===== src/rtl/riscv_mc_control.sv =====
// Multicycle RV32I-subset control unit: Moore sequencer plus ALU/immediate decode.
// Outputs are combinational from state and the instruction fields.
module riscv_mc_control (
    input  logic       clk,
    input  logic       reset,
    input  logic [6:0] op,
    input  logic [2:0] funct3,
    input  logic       funct7b5,
    input  logic       zero,
    output logic       pcwrite,
    output logic       adrsrc,
    output logic       memwrite,
    output logic       irwrite,
    output logic       regwrite,
    output logic [1:0] resultsrc,
    output logic [1:0] alusrca,
    output logic [1:0] alusrcb,
    output logic [1:0] immsrc,
    output logic [2:0] aluctr,
    output logic       illegal,
    output logic [3:0] state
);

    typedef enum logic [3:0] {
        S_FETCH    = 4'd0,
        S_DECODE   = 4'd1,
        S_MEMADR   = 4'd2,
        S_MEMREAD  = 4'd3,
        S_MEMWB    = 4'd4,
        S_MEMWRITE = 4'd5,
        S_EXECUTER = 4'd6,
        S_EXECUTEI = 4'd7,
        S_ALUWB    = 4'd8,
        S_BEQ      = 4'd9,
        S_JAL      = 4'd10
    } state_t;

    localparam logic [6:0] OP_LW  = 7'b0000011;
    localparam logic [6:0] OP_SW  = 7'b0100011;
    localparam logic [6:0] OP_R   = 7'b0110011;
    localparam logic [6:0] OP_I   = 7'b0010011;
    localparam logic [6:0] OP_BEQ = 7'b1100011;
    localparam logic [6:0] OP_JAL = 7'b1101111;

    localparam logic [2:0] ALU_ADD = 3'b010;
    localparam logic [2:0] ALU_SUB = 3'b110;
    localparam logic [2:0] ALU_AND = 3'b000;
    localparam logic [2:0] ALU_OR  = 3'b001;
    localparam logic [2:0] ALU_SLT = 3'b111;

    state_t     r_state;
    state_t     w_next;
    logic [1:0] w_aluop;
    logic       w_pcupdate;
    logic       w_branch;
    logic       w_memwrite;
    logic       w_irwrite;
    logic       w_regwrite;
    logic       w_illegal;

    always_ff @(posedge clk or posedge reset) begin
        if (reset) r_state <= S_FETCH;
        else       r_state <= w_next;
    end

    always_comb begin
        w_next = S_FETCH;
        case (r_state)
            S_FETCH: w_next = S_DECODE;
            S_DECODE: begin
                case (op)
                    OP_LW, OP_SW: w_next = S_MEMADR;
                    OP_R:         w_next = S_EXECUTER;
                    OP_I:         w_next = S_EXECUTEI;
                    OP_BEQ:       w_next = S_BEQ;
                    OP_JAL:       w_next = S_JAL;
                    default:      w_next = S_FETCH;
                endcase
            end
            S_MEMADR:   w_next = op[5] ? S_MEMWRITE : S_MEMREAD;
            S_MEMREAD:  w_next = S_MEMWB;
            S_MEMWB:    w_next = S_FETCH;
            S_MEMWRITE: w_next = S_FETCH;
            S_EXECUTER: w_next = S_ALUWB;
            S_EXECUTEI: w_next = S_ALUWB;
            S_ALUWB:    w_next = S_FETCH;
            S_BEQ:      w_next = S_FETCH;
            S_JAL:      w_next = S_ALUWB;
            default:    w_next = S_DECODE;
        endcase
    end

    always_comb begin
        adrsrc     = 1'b0;
        w_memwrite = 1'b0;
        w_irwrite  = 1'b0;
        w_regwrite = 1'b0;
        resultsrc  = 2'b00;
        alusrca    = 2'b00;
        alusrcb    = 2'b00;
        w_aluop    = 2'b00;
        w_pcupdate = 1'b0;
        w_branch   = 1'b0;
        w_illegal  = 1'b0;
        case (r_state)
            S_DECODE: begin
                alusrca = 2'b01;
                alusrcb = 2'b01;
                case (op)
                    OP_LW, OP_SW, OP_R, OP_I, OP_BEQ, OP_JAL: w_illegal = 1'b0;
                    default:                                 w_illegal = 1'b1;
                endcase
            end
            S_MEMADR: begin
                alusrca = 2'b10;
                alusrcb = 2'b01;
            end
            S_MEMREAD: adrsrc = 1'b1;
            S_MEMWB: begin
                resultsrc  = 2'b01;
                w_regwrite = 1'b1;
            end
            S_MEMWRITE: begin
                adrsrc     = 1'b1;
                w_memwrite = 1'b1;
            end
            S_EXECUTER: begin
                alusrca = 2'b10;
                w_aluop = 2'b10;
            end
            S_EXECUTEI: begin
                alusrca = 2'b10;
                alusrcb = 2'b01;
                w_aluop = 2'b10;
            end
            S_ALUWB: w_regwrite = 1'b1;
            S_BEQ: begin
                alusrca  = 2'b10;
                w_aluop  = 2'b01;
                w_branch = 1'b1;
            end
            S_JAL: begin
                alusrca    = 2'b01;
                alusrcb    = 2'b10;
                w_pcupdate = 1'b1;
            end
            // FETCH and the unreachable codes share the fetch controls
            default: begin
                w_irwrite  = 1'b1;
                alusrcb    = 2'b10;
                resultsrc  = 2'b10;
                w_pcupdate = 1'b1;
            end
        endcase
    end

    always_comb begin
        aluctr = ALU_ADD;
        case (w_aluop)
            2'b01: aluctr = ALU_SUB;
            2'b10: begin
                case (funct3)
                    3'b000:  aluctr = (funct7b5 & op[5]) ? ALU_SUB : ALU_ADD;
                    3'b010:  aluctr = ALU_SLT;
                    3'b110:  aluctr = ALU_OR;
                    3'b111:  aluctr = ALU_AND;
                    default: aluctr = ALU_ADD;
                endcase
            end
            default: aluctr = ALU_ADD;
        endcase
    end

    always_comb begin
        case (op)
            OP_SW:   immsrc = 2'b01;
            OP_BEQ:  immsrc = 2'b10;
            OP_JAL:  immsrc = 2'b11;
            default: immsrc = 2'b00;
        endcase
    end

    // Write enables are held off while reset is high, before any clock edge
    assign pcwrite  = ~reset & (w_pcupdate | (w_branch & zero));
    assign irwrite  = ~reset & w_irwrite;
    assign regwrite = ~reset & w_regwrite;
    assign memwrite = ~reset & w_memwrite;
    assign illegal  = ~reset & w_illegal;
    assign state    = r_state;

endmodule


===== config.mk =====
export PLATFORM = ihp-sg13g2
export DESIGN_NAME = riscv_mc_control
export DESIGN_NICKNAME = d
export VERILOG_FILES = /design/src/rtl/riscv_mc_control.sv
export SDC_FILE = /design/constraint.sdc
export NUM_CORES = 1
export LEC_CHECK = 0
export ABC_CLOCK_PERIOD_IN_PS = 1210
export BUFFER_PORTS_ARGS = -buffer_cell sg13g2_buf_4
export CAP_MARGIN = 5
export CORE_AREA = 30 30 93 96
export CTS_BUF_LIST = sg13g2_buf_16
export DETAILED_ROUTE_END_ITERATION = 7
export DIE_AREA = 0 0 123 126
export PLACE_DENSITY = 0.53
export SLEW_MARGIN = 10
export SYNTH_ARGS = -nofsm -noshare
export SYNTH_HDL_FRONTEND = slang
export SYNTH_SLANG_ARGS = --single-unit

===== constraint.sdc =====
create_clock -name clk -period 1.21 [get_ports clk]
set_clock_uncertainty 0.05 [all_clocks]
set_input_delay 0.242 -clock clk [delete_from_list [all_inputs] [get_ports clk]]
set_output_delay 0.242 -clock clk [all_outputs]
set_load 0.005 [all_outputs]

==> impl_metrics.csv, run 1 <==
group,metric,value,unit
synth,synth_ff_type,"dfrbpq_1",
pwr,max-vdd-ir-drop,3055,uV
global_routing,metal3_usage,0.03827,
global_routing,grt_pass1_vias,658,
layout,nNetsFinal,143,
setup_path,path_cells,"or2_2 > or3_2 > a21oi_2 > buf_4",
route,avgRoutedWirePerCell,25.70,um
clocking,clkSlewWorstSetupHoldPaths,0.02,ns
placed_design,io_buffers,34,
die,design.core.area,4010,um^2
clocking,holdBufCountCts,0,
layout,largest_register_ffs,4,
synth,avgSynthCellArea,12.04,um^2
synth,syn_area,987.0,um^2
synth,syn-num-nets,96,
die,dieWidth,123,um
layout,area_growth,67.65,%
route,drc,0,
global_routing,antenna_found_initial,0,
placed_design,dpl.hpwl,2877,um
timing,finalMaxSlewViolations,0,
timing,fin_crit_sh,0.9638,
placed_design,gp_congestion,0.4931,
clocking,tritoncts,"done",
setup_path,timing.critical_path.fanout_max,8,
route,drtPass1Iterations,4,
timing,period_minus_slack,1.166,ns
setup_path,crit_required,0.92,ns
timing,holdWs,0.2619,ns
setup_path,start_kind,"flip-flop",
setup_path,worst_ep_arrival_time,0.87,ns
placed_design,place_area,1462,um^2
setup_path,rrSetupSlack,0.22,ns
timing,setup_viol,0,
worst_hold_path,hp-class,"in2reg",
route,wirelength,3264,um
synth,yosys_register_bits,4,
clocking,cts_sinks,4,
route,wl_metal3,1129,um
route,metal2_length,2110,um
setup_path,r2r-end,"state[0]",
synth,synth.area.top_cells,"dfrbpq_1, nand2_1, o21ai_1, a21oi_1, buf_16",
timing,clock.fmax,857.5,MHz
global_routing,metal4_usage,0,
timing,hold_viol,0,
synth,synth_seq_area_share,0.1985,
synth,yosysMostFrequentCell,"nand2_1",
layout,fin_cells,127,
worst_hold_path,holdPathStages,2,
setup_path,cp_top_family,"simple AND/OR/NAND/NOR gates",
synth,synthCells,82,
setup_path,path_buf_inv,1,
die,die_area,15500,um^2
clocking,insertion_delay,0.11,ns
global_routing,grt_max_degree,9,
die,die-height,126,um
clocking,cts_root_buf,"buf_16",
die,tap-cell-count,0,
setup_path,r2r_cells,5,
route,vias,669,
timing,slew_headroom,0.9414,
pwr,p_leak,160.7,nW
route,ant_nets,0,
worst_hold_path,worstHoldStart,"op[5]",
worst_hold_path,hold_end,"state[1]",
timing,fin_tns_setup,0,ns
clocking,htreeDepth,1,
timing,drv_fanout,0,
setup_path,cpMaxStageDelayCell,"dfrbpq_2",
flow_run,cap_viol_max_count,0,
setup_path,critPathMaxStageDelay,0.22,ns
synth,yosys.area.top_type,"dfrbpq_1",
synth,synth_top_area_frac,0.1985,
placed_design,placedCellCount,122,
setup_path,end_kind,"primary output",
timing,worstMarginPinSlew,0.1469,ns
die,ios,35,
route,drt-vias-per-instance,5.268,
setup_path,crit_type,"reg2out",
layout,diodes,0,
setup_path,r2r-start,"state[1]",
layout,drive_above_1_share,0.4331,
synth,synthTopCellsByCount,"nand2_1, o21ai_1, a21oi_1, nor2_1",
pwr,powerDensity,661.6,nW/um^2
die,initial_core_util,0.2462,
route,drt_iter0_drc,24,
global_routing,grtUsagemetal2,0.07888,
synth,synthDistinctLibCells,29,
global_routing,grt-ovfl-total,0,
timing,fin_ws,0.04384,ns
global_routing,grt_pass1_wl,4788,um
clocking,clockBufferDepth,2,
route,wl_metal4,23,um
die,rows,17,
global_routing,track_usage,0.02796,
global_routing,top_usage_layer,"Metal2",
clocking,cts_buffers,3,
timing,rsz0062_at_grt,"false",
layout,postLayoutCellArea,1655,um^2
status,status,"finished, final reports clean",
synth,yosys_warnings,1,
placed_design,post-place-ws,0.05827,ns
-- how the worst max path moves through the flow --
stage	to	cells after the start	slack (ns)	startpoint
after floorplan	irwrite	5	0.20	state[2]
after global routing	alusrcb[0]	6	0.004	state[2]
after global placement	illegal	6	0.09	op[5]
after detailed placement	alusrca[1]	6	0.06	state[2]
final	pcwrite	4	0.04	state[2]
after CTS	alusrca[1]	6	0.01	state[2]
-- per-layer routing --
layer   up-vias  part of all wire
Metal5        -                 0
Metal1      376                 -
Metal2      285              0.65
Metal4        0            0.0070
Metal3        8              0.35
-- repair_timing --
| item | CTS | global route |
|---|---|---|
| hold endpoints to repair | 0 | 0 |
| pin swaps | 0 | 1 |
| resized for setup | 3 | 8 |
| setup buffers | 0 | 2 |
| setup endpoints to repair | 6 | 12 |
-- cells in the final DEF (no fill, tap or decap), drive strengths merged --
master,synthesis,routed
nand3b,1,1
xor2,1,1
dfrbpq,4,4
nand4,1,1
a21o,1,1
o21ai,8,8
a21oi,8,8
nand3,2,2
or3,1,1
nand2b,5,5
buf,6,51
or2,3,3
nor3,6,6
inv,4,4
nor2b,5,5
nor4,5,5
a22oi,1,1
and2,1,1
xnor2,1,1
nand2,12,12
nor2,6,6
-- power by group --
group          internal (mW)  switching (mW)
logic                  0.240           0.186
registers              0.213          0.0324
clock network          0.359          0.0641
total                  0.812           0.282
-- stage by stage --
step / total power [mW] / util
6_report: 1.095 / 0.4127
5_1_grt: 1.150 / 0.4127
4_1_cts: 1.091 / 0.4005
3_5_place_dp: 0.6610 / 0.3647
3_3_place_gp: 0.6570 / 0.3647
2_1_floorplan: 0.4242 / -
-- cell families (layout without fill, tap and decap cells) --
kind of cell / Yosys count / in the layout / synth area share
compound gates: 18 / 18 / 0.1820
xor+xnor: 2 / 2 / 0.02941
buf+inv: 10 / 55 / 0.1305
flops: 4 / 4 / 0.1985
simple gates: 48 / 48 / 0.4596
-- layout make-up --
class	count	area, um^2
inverter	4	21.77
clock buffer	3	136.1
multi-input combinational	68	680.4
sequential	4	201.4
timing repair buffer	48	615.1
fill	260	2355
Note: power is estimated with default switching activity, not from simulation.
==> inputs of run 2 (changes only) <==
- PLACE_DENSITY: 0.53 -> not set
- PLACE_DENSITY_LB_ADDON: not set -> 0.15
==> impl_metrics.csv, run 2 (synthesis results as in run 1) <==
group,metric,value,unit
die,ios,35,
placed_design,io_buffers,34,
timing,finalMaxSlewViolations,0,
layout,nFillCells,275,
pwr,seq_power_share,0.218,
layout,nNetsFinal,144,
route,metal2_length,1798,um
layout,multi_input_area,673.1,um^2
route,vias,670,
layout,ff_latch_area,199.6,um^2
die,die-height,126,um
clocking,cts_sinks,4,
setup_path,end_kind,"primary output",
layout,drive_above_1_share,0.3906,
route,drt_iter0_drc,24,
clocking,insertion_delay,0.11,ns
global_routing,grt_pass1_wl,4824,um
route,wl_metal4,6,um
route,drtPass1Iterations,4,
placed_design,dpl.hpwl,2853,um
setup_path,crit_required,0.92,ns
route,drt-vias-per-instance,5.234,
pwr,max-vdd-ir-drop,1994,uV
global_routing,grt_pass1_vias,682,
layout,largest_register_ffs,4,
placed_design,post-place-ws,0.02273,ns
die,die_area,15500,um^2
route,avgRoutedWirePerCell,25.56,um
route,drc,0,
setup_path,crit_type,"reg2out",
timing,fin_ws,0.06743,ns
timing,slew_headroom,0.9282,
timing,drv_fanout,0,
setup_path,startpoint,"state[1]",
clocking,holdBufCountCts,0,
clocking,clkSlewWorstSetupHoldPaths,0.02,ns
global_routing,top_usage_layer,"Metal2",
pwr,clock_power_share,0.390,
timing,clock.fmax,875.2,MHz
setup_path,path_cells,"buf_2 > or2_2 > o21ai_1 > a21oi_2 > buf_4",
global_routing,grtUsagemetal2,0.07200,
global_routing,metal3_usage,0.04525,
global_routing,track_usage,0.02848,
pwr,comb_power_share,0.392,
timing,fin_tns_setup,0,ns
global_routing,metal4_usage,0,
timing,hold_viol,0,
pwr,p_switching,0.2774,mW
timing,rsz0062_at_grt,"false",
pwr,p_leak,159.0,nW
worst_hold_path,hp-class,"in2reg",
setup_path,cpMaxStageDelayCell,"dfrbpq_1",
pwr,p_sw_frac,0.2540,
layout,most-common-layout-cells,"buf_4, buf_1, nand2_1",
worst_hold_path,worstHoldStart,"op[5]",
pwr,p_int,0.8142,mW
placed_design,gp_congestion,0.5410,
die,tap-cell-count,0,
route,wl_metal3,1467,um
clocking,cts_root_buf,"buf_16",
timing,worstMarginPinSlew,0.1800,ns
timing,period_minus_slack,1.143,ns
global_routing,grt_max_degree,9,
die,dieWidth,123,um
setup_path,critPathMaxStageDelay,0.19,ns
setup_path,worst_ep_arrival_time,0.85,ns
setup_path,start_kind,"flip-flop",
layout,diodes,0,
die,design.core.area,4010,um^2
timing,setup_viol,0,
global_routing,grt-ovfl-total,0,
setup_path,timing.critical_path.fanout_max,8,
route,ant_nets,0,
die,rows,17,
setup_path,r2r-start,"state[3]",
clocking,tritoncts,"done",
timing,fin_crit_sh,0.9443,
status,status,"finished, final reports clean",
clocking,clockBufferDepth,2,
die,initial_core_util,0.2462,
clocking,htreeDepth,1,
layout,layout_commonest_cell,"buf_4",
flow_run,cap_viol_max_count,0,
route,wirelength,3272,um
clocking,cts_buffers,3,
global_routing,antenna_found_initial,0,
layout,area_growth,65.81,%
pwr,powerDensity,667.1,nW/um^2
[run 2: area by class of cell]
| class | count | area share |
|---|---|---|
| repair buffers | 49 | 0.3703 |
| inverters | 4 | 0.01330 |
| multi-input cells | 68 | 0.4113 |
| clock buffers | 3 | 0.08315 |
| flip-flops and latches | 4 | 0.1220 |
[run 2: power groups by stage]
stage          logic, mW  registers (mW)  clock network [mW]
2_1_floorplan      0.207           0.217                   0
6_report           0.429           0.238               0.426
4_1_cts            0.426           0.235               0.428
3_3_place_gp       0.409           0.238                   0
3_5_place_dp       0.410           0.236                   0
5_1_grt            0.479           0.242               0.435
[run 2: timing repair]
| action | in CTS | in global routing |
|---|---|---|
| endpoints found under the setup margin | 4 | 11 |
| pin swaps | 1 | 0 |
| gates resized for setup | 1 | 4 |
| endpoints found under the hold margin | 0 | 0 |
| setup buffers | 3 | 3 |
| cloned | 0 | 0 |
[run 2: stage by stage]
stage | utilization | instance area, um^2 | std cells | hold slack, ns | power [mW]
floorplan | - | 987.0 | 82 | 0.2730 | 0.4242
global placement | 0.3593 | 1441 | 119 | 0.3601 | 0.6469
detailed placement | 0.3593 | 1441 | 119 | 0.3481 | 0.6463
CTS | 0.3995 | 1602 | 125 | 0.2625 | 1.090
global route | 0.4081 | 1637 | 128 | 0.2699 | 1.156
finish | 0.4081 | 1637 | 128 | 0.2591 | 1.092
[run 2: path summary, 6_finish.rpt]
kind,to,cells after the start,slack [ns]
max in group asynchronous,state[2],2,0.71
hold reg to reg,state[2],2,0.31
setup / recovery,pcwrite,5,0.07
hold / removal,state[1],2,0.26
setup reg to reg,state[3],5,0.36
min in group asynchronous,state[0],2,0.38
[run 2: metal layers]
| layer | part of all wire | vias to the layer above |
|---|---|---|
| Metal1 | - | 380 |
| Metal2 | 0.55 | 286 |
| Metal3 | 0.45 | 4 |
| Metal5 | 0 | - |
| Metal4 | 0.0018 | 0 |
[run 2: worst max-delay path, delay by kind of cell (launching register included)]
kind | cells | cell delay [ns]
DFF | 1 | 0.19
AOI/OAI and AO/OA | 2 | 0.20
buffers and inverters | 2 | 0.20
and+or+nand+nor | 1 | 0.14
==> inputs of run 3 (changes only) <==
- ABC_CLOCK_PERIOD_IN_PS: 1210 -> 1100
- clock period: 1.21 -> 1.1 ns (I/O delays scaled with it)
==> impl_metrics.csv, run 3 (synthesis results as in run 1) <==
group,metric,value,unit
status,status,"finished with violations",
status,violations,"setup timing",
route,ant_nets,0,
timing,rsz0062_at_grt,"true",
die,design.core.area,4010,um^2
route,drt-vias-per-instance,5.284,
placed_design,gp_congestion,0.5451,
route,wirelength,3415,um
clocking,htreeDepth,1,
timing,slew_headroom,0.9244,
layout,largest_register_ffs,4,
layout,postLayoutCellArea,1769,um^2
route,wl_metal4,17,um
global_routing,track_usage,0.02951,
clocking,cts_buffers,3,
route,drtPass1Iterations,4,
layout,layout_commonest_cell,"buf_4",
pwr,max-vdd-ir-drop,1780,uV
timing,finalMaxSlewViolations,0,
route,avgRoutedWirePerCell,25.49,um
layout,area_growth,79.23,%
die,initial_core_util,0.2462,
setup_path,start_kind,"flip-flop",
global_routing,grt_pass1_wl,5047,um
pwr,p_leak,153.9,nW
setup_path,crit_required,0.83,ns
layout,drive_above_1_share,0.4851,
layout,diodes,0,
timing,hold_viol,0,
die,die-height,126,um
die,ios,35,
pwr,clock_power_share,0.367,
route,wl_metal3,1522,um
clocking,tritoncts,"done",
layout,most-common-layout-cells,"buf_4, buf_1, nand2_1",
worst_hold_path,hp-class,"in2reg",
timing,fin_crit_sh,1.006,
route,vias,708,
placed_design,post-place-ws,0.006066,ns
pwr,p_int,0.9488,mW
pwr,p_sw_frac,0.2608,
pwr,comb_power_share,0.425,
route,drt_iter0_drc,23,
setup_path,end_kind,"primary output",
placed_design,io_buffers,34,
layout,final_util,0.4412,
setup_path,critPathMaxStageDelay,0.20,ns
die,die_area,15500,um^2
setup_path,cpMaxStageDelayCell,"dfrbpq_2",
pwr,powerDensity,725.7,nW/um^2
layout,nNetsFinal,150,
placed_design,dpl.hpwl,2855,um
timing,worstMarginPinSlew,0.1896,ns
die,tap-cell-count,0,
timing,setup_viol,1,
setup_path,crit_type,"reg2out",
clocking,clockBufferDepth,2,
die,rows,17,
placed_design,place_area,1477,um^2
setup_path,worst_ep_arrival_time,0.84,ns
setup_path,timing.critical_path.fanout_max,6,
setup_path,path_cells,"nand2b_2 > or2_1 > nor4_2 > buf_4",
clocking,cts_sinks,4,
clocking,insertion_delay,0.12,ns
timing,fin_ws,-0.006881,ns
pwr,seq_power_share,0.208,
clocking,cts_root_buf,"buf_16",
global_routing,grt-ovfl-total,0,
global_routing,grt_pass1_vias,737,
global_routing,antenna_found_initial,0,
pwr,p_switching,0.3349,mW
route,metal2_length,1875,um
die,dieWidth,123,um
timing,period_minus_slack,1.107,ns
timing,clock.fmax,903.4,MHz
flow_run,cap_viol_max_count,0,
route,drc,0,
timing,drv_fanout,0,
clocking,clkSlewWorstSetupHoldPaths,0.02,ns
global_routing,grt_max_degree,9,
run 3: cell types whose count changed in the layout (fill, tap and decap cells not counted), moves of 2 or more:
cell      previous run  this run
buf_8                0         2
nor2_2               0         2
nand2b_1             5         3
dfrbpq_2             2         4
dfrbpq_1             2         0
nand2b_2             0         2
nor2_1               6         4
buf_2                2         4
run 3: final cells by class:
type,count,area (um^2)
Sequential cell,4,203.2
Fill cell,265,2241
Multi-Input combinational cell,68,713.1
Clock buffer,3,136.1
Timing Repair Buffer,55,693.1
Inverter,4,23.59
run 3: stage by stage:
stage | setup TNS (ns) | hold WS, ns | total power, mW | std cells
2_1_floorplan | 0 | 0.2510 | 0.4666 | 82
5_1_grt | -0.2932 | 0.2548 | 1.357 | 134
4_1_cts | -0.007046 | 0.2428 | 1.230 | 129
6_report | -0.006881 | 0.2410 | 1.284 | 134
3_3_place_gp | -0.02364 | 0.3429 | 0.7218 | 124
3_5_place_dp | 0 | 0.3298 | 0.7243 | 124
run 3: timing repair:
item | 4_1_cts | 5_1_grt
gates resized for setup | 14 | 10
gates cloned | 0 | 0
pin swaps | 2 | 6
hold buffers | 0 | 0
setup endpoints to repair | 14 | 11
endpoints found under the hold margin | 0 | 0
setup buffers | 2 | 5
run 3: final timing paths:
kind | startpoint | end | slack, ns | cells after the start
setup reg to reg | state[1] | state[0] | 0.25 | 4
hold / removal | op[5] | state[1] | 0.24 | 2
setup / recovery | state[1] | illegal | -0.007 | 4
max in group asynchronous | reset | state[3] | 0.62 | 2
hold reg to reg | state[0] | state[2] | 0.32 | 2
min in group asynchronous | reset | state[0] | 0.36 | 2
run 3: per-layer routing:
metal | track usage | part of all wire | vias to the layer above
Metal5 | 0 | 0 | -
Metal4 | 0 | 0.0050 | 0
Metal3 | 0.04930 | 0.45 | 6
Metal2 | 0.07141 | 0.55 | 308
Metal1 | - | - | 394
run 3: critical path: cells and delay by family (launching register included):
| family | cells | cell delay (ns) |
|---|---|---|
| simple gates | 3 | 0.40 |
| flops | 1 | 0.20 |
| buf+inv | 1 | 0.12 |
run 3: power groups by stage:
stage               Combinational, mW  Clock (mW)  Sequential (mW)
finish                          0.546       0.471            0.266
global route                    0.599       0.487            0.271
CTS                             0.496       0.475            0.260
detailed placement              0.469           0            0.255
global placement                0.467           0            0.255
floorplan                       0.228           0            0.239
